### config.mk
export PLATFORM = asap7
export DESIGN_NAME = random_number_gen_63
export DESIGN_NICKNAME = d
export VERILOG_FILES = /design/src/rtl/rng_pkg.sv /design/src/rtl/lfsr_step.sv /design/src/rtl/random_number_gen_63.sv
export SDC_FILE = /design/constraint.sdc
export NUM_CORES = 1
export LEC_CHECK = 0
export BUFFER_PORTS_ARGS = -buffer_cell BUFx2_ASAP7_75t_R
export CORE_AREA = 1 1 5.1 5.3
export CORNER = TC
export CTS_BUF_LIST = BUFx4_ASAP7_75t_R
export CTS_CLUSTER_SIZE = 24
export DETAILED_ROUTE_END_ITERATION = 8
export DIE_AREA = 0 0 6.1 6.3
export SYNTH_ARGS = -nofsm -noshare
export SYNTH_HDL_FRONTEND = slang
export SYNTH_SLANG_ARGS = --single-unit
### constraint.sdc
# times in ps, capacitances in fF
create_clock -name clk -period 300 [get_ports clk]
set_input_delay 30 -clock clk [delete_from_list [all_inputs] [get_ports clk]]
set_output_delay 30 -clock clk [all_outputs]
set_load 1 [all_outputs]
### src/rtl/rng_pkg.sv
// Shared definitions for the LFSR random number generators:
// primitive tap masks and the snake-game coordinate generator width.
package rng_pkg;

    localparam int RNG63_WIDTH = 6;
    localparam int LFSR_MIN_WIDTH = 3;
    localparam int LFSR_MAX_WIDTH = 8;

    // Tap masks for maximal-length Fibonacci LFSRs (bit i = state bit i feeds the XOR).
    // Unsupported widths return 0, which the generator rejects at elaboration.
    function automatic logic [7:0] lfsr_taps(input int width);
        logic [7:0] taps;
        case (width)
            3:       taps = 8'b0000_0110;
            4:       taps = 8'b0000_1100;
            5:       taps = 8'b0001_0100;
            6:       taps = 8'b0011_0000;
            7:       taps = 8'b0110_0000;
            8:       taps = 8'b1011_1000;
            default: taps = 8'b0000_0000;
        endcase
        return taps;
    endfunction

endpackage

### src/rtl/lfsr_step.sv
// One Fibonacci LFSR step: feedback is the XOR of the tapped bits,
// shifted in at bit 0 while the state moves one place left.
module lfsr_step
    import rng_pkg::*;
#(
    parameter int               WIDTH = RNG63_WIDTH,
    parameter logic [WIDTH-1:0] TAPS  = WIDTH'(lfsr_taps(WIDTH))
) (
    input  logic [WIDTH-1:0] state,
    output logic [WIDTH-1:0] next_state
);

    logic feedback;

    assign feedback   = ^(state & TAPS);
    assign next_state = {state[WIDTH-2:0], feedback};

endmodule

### src/rtl/random_number_gen_63.sv
// Free-running maximal-length LFSR random number generator; the state register
// drives rnd directly and never holds zero after its first clock.
module random_number_gen_63
    import rng_pkg::*;
#(
    parameter int               WIDTH = RNG63_WIDTH,
    parameter logic [WIDTH-1:0] TAPS  = WIDTH'(lfsr_taps(WIDTH))
) (
    input  logic             clk,
    input  logic             reset,
    input  logic [WIDTH-1:0] seed,
    output logic [WIDTH-1:0] rnd
);

    localparam logic [WIDTH-1:0] ONE = WIDTH'(1);

    if (WIDTH < LFSR_MIN_WIDTH || WIDTH > LFSR_MAX_WIDTH) begin : g_bad_width
        $fatal(1, "random_number_gen_63: WIDTH %0d outside supported range 3..8", WIDTH);
    end
    if (TAPS == '0) begin : g_bad_taps
        $fatal(1, "random_number_gen_63: TAPS must be non-zero");
    end

    logic [WIDTH-1:0] state;
    logic [WIDTH-1:0] step_next;

    lfsr_step #(
        .WIDTH (WIDTH),
        .TAPS  (TAPS)
    ) u_step (
        .state      (state),
        .next_state (step_next)
    );

    // All-zero is the XOR LFSR's stuck state, so both the seed load and the
    // free-running step substitute 1 whenever zero would otherwise be held.
    // NOTE: state is a flop, so it is updated with <= to avoid ordering races.
    always_ff @(posedge clk) begin
        if (!reset) begin
            state <= (seed == '0) ? ONE : seed;
        end else if (state == '0) begin
            state <= ONE;
        end else begin
            state <= step_next;
        end
    end

    assign rnd = state;

endmodule

* Word-level counts from Yosys, hierarchy flattened
Index checks and enable logic that the tools add are counted.
** Operators by class
- Reduce and logical (&&, ||, !) cells :: 3
- Multiplexer cells :: 3
** Operators with widths (number)
- 2-to-1 mux 6 bit :: 3
- logical NOT 6 bit :: 2
- XOR reduction 6 bit :: 1
** Storage, ports and cells
- Output and inout bits :: 6
- Input bits :: 8
- Logic and storage cells :: 7
- Register bits :: 6

* Depth between registers and ports, before layout
Gate-level depths: netlist (run 1).
- Word-level depth :: 3
- Depth in mapped cells :: 4
- Gate-level depth less buffers :: 3

* By module
A second synthesis (run 1) with hierarchy kept.
** Second synthesis, totals
- Cells, all modules :: 36
- Area total of the unflattened synthesis :: 4.636 µm²
** Modules (own cells, without submodules)
- random_number_gen_63 :: times used 1, area each 4.024 µm², sequential area each 1.750 µm², cells each 29
- lfsr_step :: times used 1, area each 0.612 µm², sequential area each 0.000 µm², cells each 7

* Worst setup path after synthesis (run 1)
Ideal clock, no wire load.
- Path type :: input port to flip-flop
- From :: input reset
- To :: register state[0], in the netlist rnd[0]
- Library setup time :: 16.9 ps
- Required time :: 283.1 ps
- Path slack :: 165.9 ps
- Path buffers :: 1
- Stages on the path :: 4
- Arrival time :: 117.2 ps
- Cell sequence :: BUFx6f > OR4x1 > OAI22x1 > AO21x2
** Between the ends
- Word-level cells in the longest chain between the ends :: 1
** RTL lines
- start, declared :: RTL line random_number_gen_63.sv:10 : input logic reset,
- 2-to-1 mux 6 bit :: RTL line random_number_gen_63.sv:39 : if (!reset) begin
- end signal, assigned :: RTL line random_number_gen_63.sv:40 : state <= (seed == '0) ? ONE : seed;
- end signal, assigned :: RTL line random_number_gen_63.sv:44 : state <= step_next;
- end, declared :: RTL line random_number_gen_63.sv:24 : logic [WIDTH-1:0] state;
No other way between the ends.

* Worst setup path in the final report (run 1)
- From :: register state[4], in the netlist rnd[4]
- To :: output rnd[4]
** RTL lines
- end, declared :: RTL line random_number_gen_63.sv:12 : output logic [WIDTH-1:0] rnd
No word-level cell between the ends.

==> metrics.txt, run 1 <==
clock sinks 6; CP startpoint rnd[4]; Total Routing Usage GR under 10%; Vias 310; CP max FO 3; die width approximately 6.1 um; Syn Nets 40; clk_skew roughly 0.87 ps; Clock transition at path regs approximately 11 ps; Initial Util roughly a quarter; port bufs 13; max reg flops 6; total wire length 76 um; post-synth cell types 12; critical path class reg2out; HP Start seed[4]; leakage ~4.2 nW; reg2reg setup slack about 170 ps; GRT Max-Usage Layer M2; DRC Markers 0; gr ovfl total 0; dominant cell type by area after synthesis DFFHQNx1; vias per inst between 4 and 5; vias in the first global route between 300 and 400; TritonCTS buffer count 3; dominant combinational cell family by area after synthesis simple AND/OR/NAND/NOR gates; Synth Instances 32; Switching Share 22.2%; GP Congestion between 0.4 and 0.5; Die H ~6.3 um; Resized cells post-CTS 0; status complete, no violations; Psw 0.0000147 W; crit path DAT 139 ps; r2r endpoint rnd[0]; postcts setup bufs 0; final net count 57; clock share of power between 30% and 40%; global-route wire length before repair 120 um; M4 wire len roughly 12 um; Post-CTS Hold Fix Bufs 0; yosys warns 1; commonest cells after routing, fill and taps aside BUFx2 (13), INVx1 (8), DFFHQNx1 (6); Simple-Gate Fraction of Synth Area 21.2%; most common cell after layout, fill and taps aside BUFx2; Ports 14; Core Box Area approximately 16 um^2; WL M2 approximately 30 um; Syn-to-layout area delta 51.5%; CTS tree done; Final Hold Viols 0; syn_area_per_cell between 0.1 and 0.15 um^2; htree depth 1; Hold Path Class in2reg; Worst Max-Slew Pin Slew 34.9 ps; synthesized area approximately 3.8 um^2; post-synthesis adder-cell area fraction 0%; r2r worst-path depth 3; Longest Clk Path Bufs 2; FF+latch count, synth 6; top-area cell type share of the netlist area between 40% and 50%; RSZ-0062 raised after global routing no; largest net degree at the start of global routing 10; xor and xnor area share after synthesis 0%; Final ANT Viol Nets 0; crit path capture rnd[4]; post-synthesis compound-gate area fraction approximately a fifth; M2 Use GR under 10%; Final min period between 150 and 200 ps; part of the power in registers a little over two fifths; max-slew violation count 0; synth top area cells DFFHQNx1 (45%), AND2x2 (11%), AO21x1 (11%); number of detailed-route iterations in the first pass 1; detailed placement HPWL 61.7 um; pwr dens roughly 11,000 nW/um^2; CTS root buffer BUFx4; Final TNS setup 0 ps; share of cells above drive strength 1 51.1%; Antenna diodes 0; crit share post-route between 50% and 60%; Internal 0.0000517 W; Hold WS approximately 7.3 ps; worst r2r src rnd[3]; Required @ worst endpoint 270 ps; sequential fraction of the synthesis area ~45%; total power 0.0000664 W; Wirelength per Cell between 0.9 and 1 um; Slew HR between 80% and 90%; FP Rows 15; M3 wire len 26 um; Final Core Density between 30% and 40%; Comb power frac 19.3%; CP Launch Type register; final setup violation count 0; fillers 86; M4 Usage GRT roughly 2.2%; FMAX roughly 5900 MHz; DRT iter0 DRCs 0; grt M3 use about 3.6%; die area 38.4 um^2; total of max-cap violations 0; Max IR drop VDD ~0.0017 V; Clock Latency Late Sink between 40 and 50 ps; crit end category primary output
worst min path at each step:
stage	cells past startpoint	slack [ps]	to
3_5_place_dp	2	55	rnd[4]
5_1_grt	2	8	rnd[4]
4_1_cts	2	7	rnd[4]
6_report	2	7	rnd[4]
2_1_floorplan	1	37	rnd[2]
3_3_place_gp	2	56	rnd[5]
critical path: stages (launching register included):
cell      delay [ps]
DFFHQNx1          52
INVx1             20
BUFx2             23
cells by family after synthesis:
| kind of cell | after synthesis |
|---|---|
| flip-flops | 6 |
| AO/OA/AOI/OAI | 8 |
| buffers and inverters | 9 |
| AND/OR/NAND/NOR | 9 |
metal layers:
layer	vias to the layer above	part of all wire [%]
M1	131	-
M7	-	0
M4	7	16
M3	24	34
M5	0	7.9
M6	0	0
M2	148	39
area by class of cell:
type | instances | area [um^2] | area share (%)
clock buffer | 3 | 0.306 | 5.25
inverter | 8 | 0.350 | 6.00
multi-input combinational | 17 | 1.60 | 27.5
sequential | 6 | 1.75 | 30.0
tap | 30 | 0.875 | 15.0
timing repair buffer | 13 | 0.948 | 16.3
cells in the mapped netlist (all sizes together):
master and instances:
DFFHQN 6, BUF 1, AND2 5, OR2 1, OA21 1, OR4 1, AO21 6, INV 8
AND4 1, OR3 1, OAI22 1
per-stage QoR:
step / setup slack, ps / instance area (um^2) / cells
3_5_place_dp: 150 / 5.53 / 74
5_1_grt: 126 / 5.83 / 77
6_report: 131 / 5.83 / 77
4_1_cts: 130 / 5.83 / 77
2_1_floorplan: 166 / 3.85 / 32
3_3_place_gp: 153 / 5.53 / 74
power by group through the flow:
stage | registers [W] | logic [W] | clock network (W)
2_1_floorplan | 0.0000281 | 0.00000846 | 0
3_3_place_gp | 0.0000282 | 0.0000130 | 0
3_5_place_dp | 0.0000282 | 0.0000129 | 0
4_1_cts | 0.0000277 | 0.0000130 | 0.0000262
5_1_grt | 0.0000278 | 0.0000136 | 0.0000273
6_report | 0.0000277 | 0.0000128 | 0.0000259
(Power assumes the default switching activity.)
==> run 2: changes to the inputs <==
==> constraint.sdc (replaced) <==
# times in ps, capacitances in fF
create_clock -name clk -period 175 [get_ports clk]
set_input_delay 17.5 -clock clk [delete_from_list [all_inputs] [get_ports clk]]
set_output_delay 17.5 -clock clk [all_outputs]
set_load 1 [all_outputs]
==> run 2 against run 1 <==
  * Final cell count is 6.5% higher
  * Routed wire length decreased by 3.9%
  * Non-clock buffer count rose by 5
  * Flip-flop and latch count is the same
  * Global-route usage up 0.14 points
  * Critical path depth is the same
==> metrics.txt, run 2 (same netlist as run 1, synthesis figures left out) <==
Die H 6.30 um; final instance area roughly 6.2 um^2; placed insts 74; Required @ worst endpoint between 150 and 200 ps; commonest cells after routing, fill and taps aside BUFx2 (18), INVx1 (8), DFFHQNx1 (6); final setup violation count 0; worst hold endpoint rnd[0]; vias in the first global route between 300 and 400; worst r2r src rnd[1]; Clock transition at path regs between 10 and 15 ps; FMAX between 6000 and 7000 MHz; RSZ-0062 raised after global routing no; max-slew violation count 0; clock sinks 6; vias per inst 3.54; Ports 14; leakage roughly 4.6 nW; worst hold stages 4; clk_skew ~1.0 ps; htree depth 1; M4 wire len 10 um; Worst Path Buf+Inv 2; CP Launch Type register; Slowest-stage cell, CP DFFHQNx1; Antenna diodes 0; postcts setup bufs 0; Wirelength per Cell about 0.89 um; most common cell after layout, fill and taps aside BUFx2; max reg flops 6; final net count 62; Clock Latency Late Sink around 45 ps; CP max FO 3; Longest Clk Path Bufs 2; delay-heaviest family, CP flip-flops; reg2reg setup slack ~44 ps; GP Congestion 0.457; Final Hold Viols 0; Core Box Area around 16 um^2; HP Start seed[0]; r2r worst-path depth 3; largest net degree at the start of global routing 10; Non-Filler Instances 82; Initial Util a little under a quarter; Resized cells post-CTS 0; Slew HR roughly 90%; global-route wire length before repair roughly 130 um; Final ANT Viol Nets 0; pwr dens 18,600 nW/um^2; M3 wire len ~23 um; Worst path max stage delay ~50 ps; crit path cell chain INVx1 -> BUFx2; die area 38.4 um^2; detailed placement HPWL about 63 um; Worst Max-Slew Pin Slew ~35 ps; Final min period approximately 150 ps; DRT iter0 DRCs 2; r2r endpoint rnd[0]; TritonCTS buffer count 3; FP Rows 15; Max IR drop VDD roughly 0.0029 V; CTS tree done; crit path DAT 136 ps; gr ovfl total 0; Hold Path Class in2reg; Vias 290; die width slightly above 6 um; total of max-cap violations 0; WL M2 between 30 and 40 um; share of cells above drive strength 1 between 50% and 60%; crit share post-route between 80% and 90%; Worst Setup Slack, final about 21 ps; CTS root buffer BUFx4; critical path class reg2out; Final TNS setup 0 ps; Hold WS ~11 ps; Total Routing Usage GR 2.98%; port bufs 13; Placed Area roughly 5.5 um^2; DRC Markers 0; number of detailed-route iterations in the first pass 3; crit end category primary output; total wire length between 70 and 80 um; Syn-to-layout area delta 61.0%; status complete, no violations; Place WS approximately 36 ps
run 2: cell count changes in the layout (fill, tap and decap cells not counted), sizes merged:
cell,change
BUF,+5
run 2: worst max-delay path by stage:
stage               depth (start not counted)  slack (ps)  startpoint      to
finish                                      2          21      rnd[4]  rnd[4]
global route                                2          15      rnd[4]  rnd[4]
CTS                                         2          20      rnd[4]  rnd[4]
detailed placement                          4          36       reset  rnd[0]
global placement                            4          36       reset  rnd[0]
floorplan                                   3          43      rnd[1]  rnd[0]
run 2: through the flow:
stage               util [%]  power (W)
global placement        33.7  0.0000705
finish                  37.8   0.000116
CTS                     37.8   0.000117
detailed placement      33.7  0.0000705
floorplan                  -  0.0000626
global route            37.8   0.000120
run 2: cell type report:
class                   count  area (um^2)
inverters                   8        0.350
fillers                    97         10.2
well taps                  30        0.875
multi-input cells          17         1.60
flip-flops and latches      6         1.75
clock buffers               3        0.306
repair buffers             18         1.31
run 2: repair_timing:
action / in CTS / in global routing
endpoints found under the setup margin: 0 / 0
hold buffers: 5 / 0
endpoints found under the hold margin: 5 / 0
run 2: routing by layer:
layer | track usage, % | up-vias | part of all wire (%)
M7 | 0 | - | 0
M6 | 0 | 0 | 0
M5 | 3.05 | 0 | 9.6
M4 | 2.29 | 7 | 14
M3 | 3.82 | 19 | 32
M2 | 6.15 | 123 | 42
M1 | - | 141 | -
run 2: worst min-delay path: stages:
cell and delay, ps:
BUFx2 15, INVx1 8, OAI22x1 8, AO21x2 19
run 2: where the power goes:
part	leakage (nW)	internal, W	switching [W]
combinational	2.84	0.0000142	0.00000935
sequential	1.38	0.0000453	0.00000215
clock	0.358	0.0000305	0.0000140
==> run 3: changes to the inputs <==
--- a/config.mk
+++ b/config.mk
@@ -5,6 +5,7 @@
 export SDC_FILE = /design/constraint.sdc
 export NUM_CORES = 1
 export LEC_CHECK = 0
+export ABC_AREA = 1
 export BUFFER_PORTS_ARGS = -buffer_cell BUFx2_ASAP7_75t_R
 export CORE_AREA = 1 1 5.1 5.3
 export CORNER = TC
@@ -14,4 +15,6 @@
 export DIE_AREA = 0 0 6.1 6.3
 export SYNTH_ARGS = -nofsm -noshare
 export SYNTH_HDL_FRONTEND = slang
+export SYNTH_HIERARCHICAL = 1
+export SYNTH_MINIMUM_KEEP_SIZE = 0
 export SYNTH_SLANG_ARGS = --single-unit
==> run 3 against run 2 <==
  * Design area up 22%
  * Die area did not move
  * Sequential power grew 4%
  * Routed wire length increased by 19%
  * First-iteration DRC count unchanged
  * Highest routed layer unchanged
==> metrics.txt, run 3 <==
worst hold stages 4; most frequent cell after synthesis NAND2x1; area of the multi-input gates 2.89 um^2; ys async rst share 0%; post-synth cell types 12; crit share post-route between 90% and 100%; htree depth 1; HP Start seed[3]; postcts setup bufs 0; part of the power in registers roughly two fifths; Hold Path Class in2reg; RSZ-0062 raised after global routing no; global-route wire length before repair ~160 um; Comb power frac about a quarter; Wirelength per Cell 0.935 um; Antenna diodes 0; sequential fraction of the synthesis area between 30% and 40%; clk_skew approximately 0.85 ps; vias in the first global route 449; share of cells above drive strength 1 around two fifths; Hold WS 14.1 ps; Clock Latency Late Sink around 45 ps; total wire length about 87 um; worst r2r src rnd[4]; reg2reg setup slack ~17 ps; CP Launch Type register; most common cell after layout, fill and taps aside BUFx2; gr ovfl total 0; Synth Instances 49; CTS tree done; DRT iter0 DRCs 2; clock sinks 6; FMAX 6000 MHz; FP Rows 15; Post-CTS Hold Fix Bufs 5; Required @ worst endpoint approximately 160 ps; leakage roughly 5.2 nW; crit path DAT about 150 ps; Resized cells post-CTS 0; dominant cell type by area after synthesis DFFHQNx1; final setup violation count 0; clock share of power approximately a third; GP Congestion approximately 0.46; CP max FO 3; Final ANT Viol Nets 0; max reg flops 6; CP startpoint rnd[4]; synth cell count leaders NAND2x1 (13), INVx1 (7), BUFx2 (6), DFFHQNx1 (6), OAI21x1 (5); top-area cell type share of the netlist area 30.2%; Internal a little over 0.00009 W; die area 38.4 um^2; ys flop type DFFHQNx1; pwr dens ~17,000 nW/um^2; critical path class reg2out; TritonCTS buffer count 3; syn_area_per_cell roughly 0.12 um^2; r2r worst-path depth 5; DRC Markers 0; Initial Util about a third; final net count 73; CTS root buffer BUFx4; port bufs 13; Syn-to-layout area delta 31.0%; Worst Max-Slew Pin Slew approximately 56 ps; crit end category primary output; Clock transition at path regs 11 ps; worst hold endpoint rnd[3]; Reg area approximately 1.7 um^2; yosys warns 33; Total Routing Usage GR around 3.5%; synth top area cells DFFHQNx1 (30%), NAND2x1 (20%), OAI21x1 (10%); total of max-cap violations 0; largest net degree at the start of global routing 8; Psw around 0.000036 W; Die H between 6 and 7 um; Max IR drop VDD around 0.0037 V; Syn Nets 57; FF+latch count, synth 6; number of detailed-route iterations in the first pass 2; Core Box Area approximately 16 um^2; Vias between 300 and 400; Final min period 167 ps; fillers 100; Longest Clk Path Bufs 2; Ports 14; detailed placement HPWL slightly below 80 um; r2r endpoint rnd[0]; Final Hold Viols 0; Switching Share between 20 and 30%; synthesized area just under 6 um^2; Slew HR 82.4%; die width approximately 6.1 um; status complete, no violations; Final TNS setup 0 ps; vias per inst 4.01; commonest cells after routing, fill and taps aside BUFx2 (18), NAND2x1 (13), INVx1 (7); max-slew violation count 0
run 3: cell types whose count changed after synthesis, moves of 2 or more:
cell	previous run	this run
OAI21x1	0	5
NOR3x1	0	2
NOR2x1	0	3
AOI21x1	0	2
BUFx2	0	6
AO21x1	5	0
NAND2x1	0	13
AND2x2	5	0
run 3: per-stage QoR:
| stage | setup slack (ps) | total power [W] | std cells | utilization [%] | instance area (um^2) |
|---|---|---|---|---|---|
| 6_report | 8.21 | 0.000128 | 93 | 46.2 | 7.58 |
| 5_1_grt | 4.60 | 0.000133 | 93 | 46.2 | 7.58 |
| 4_1_cts | 7.24 | 0.000129 | 93 | 46.2 | 7.58 |
| 3_5_place_dp | 12.2 | 0.0000830 | 85 | 42.1 | 6.91 |
| 3_3_place_gp | 15.4 | 0.0000828 | 85 | 42.1 | 6.91 |
| 2_1_floorplan | 0.874 | 0.0000791 | 49 | - | 5.79 |
run 3: worst max path at each step:
| stage | to | cells after the start | slack, ps |
|---|---|---|---|
| 2_1_floorplan | rnd[0] | 6 | 0.9 |
| 3_3_place_gp | rnd[0] | 5 | 15 |
| 3_5_place_dp | rnd[0] | 5 | 12 |
| 4_1_cts | rnd[4] | 2 | 7 |
| 5_1_grt | rnd[4] | 2 | 5 |
| 6_report | rnd[4] | 2 | 8 |
run 3: power groups by stage:
stage | clock (W) | combinational, W | sequential (W)
floorplan | 0 | 0.0000291 | 0.0000500
global placement | 0 | 0.0000325 | 0.0000503
detailed placement | 0 | 0.0000326 | 0.0000504
CTS | 0.0000453 | 0.0000345 | 0.0000494
global route | 0.0000470 | 0.0000360 | 0.0000496
finish | 0.0000446 | 0.0000339 | 0.0000493
run 3: worst max-delay path: stages (launching register included):
cell	delay, ps
DFFHQNx1	54
INVx1	25
BUFx2	26
run 3: routing by layer:
metal  routed length, um  track usage [%]  part of all wire (%)  vias up
M6                     0                0                     0        0
M4                     9             1.83                    10       10
M3                    39             6.18                    45       27
M2                    30             5.83                    34      168
M5                     8             3.48                   9.2        0
M1                     -                -                     -      168
M7                     0                0                     0        -
run 3: area by class of cell:
type | instances | area share [%]
multi-input combinational | 28 | 38.1
sequential | 6 | 23.1
timing repair buffer | 18 | 17.3
tap | 30 | 11.5
inverter | 8 | 5.96
clock buffer | 3 | 4.04
run 3: cells by family (layout without fill, tap and decap cells):
family                 after synthesis  after routing  synth area share, %
flip-flops                           6              6                 30.2
AO/OA/AOI/OAI                        7              7                 14.1
XOR/XNOR                             1              1                 3.02
AND/OR/NAND/NOR                     20             20                 32.7
buffers and inverters               15             29                 19.9
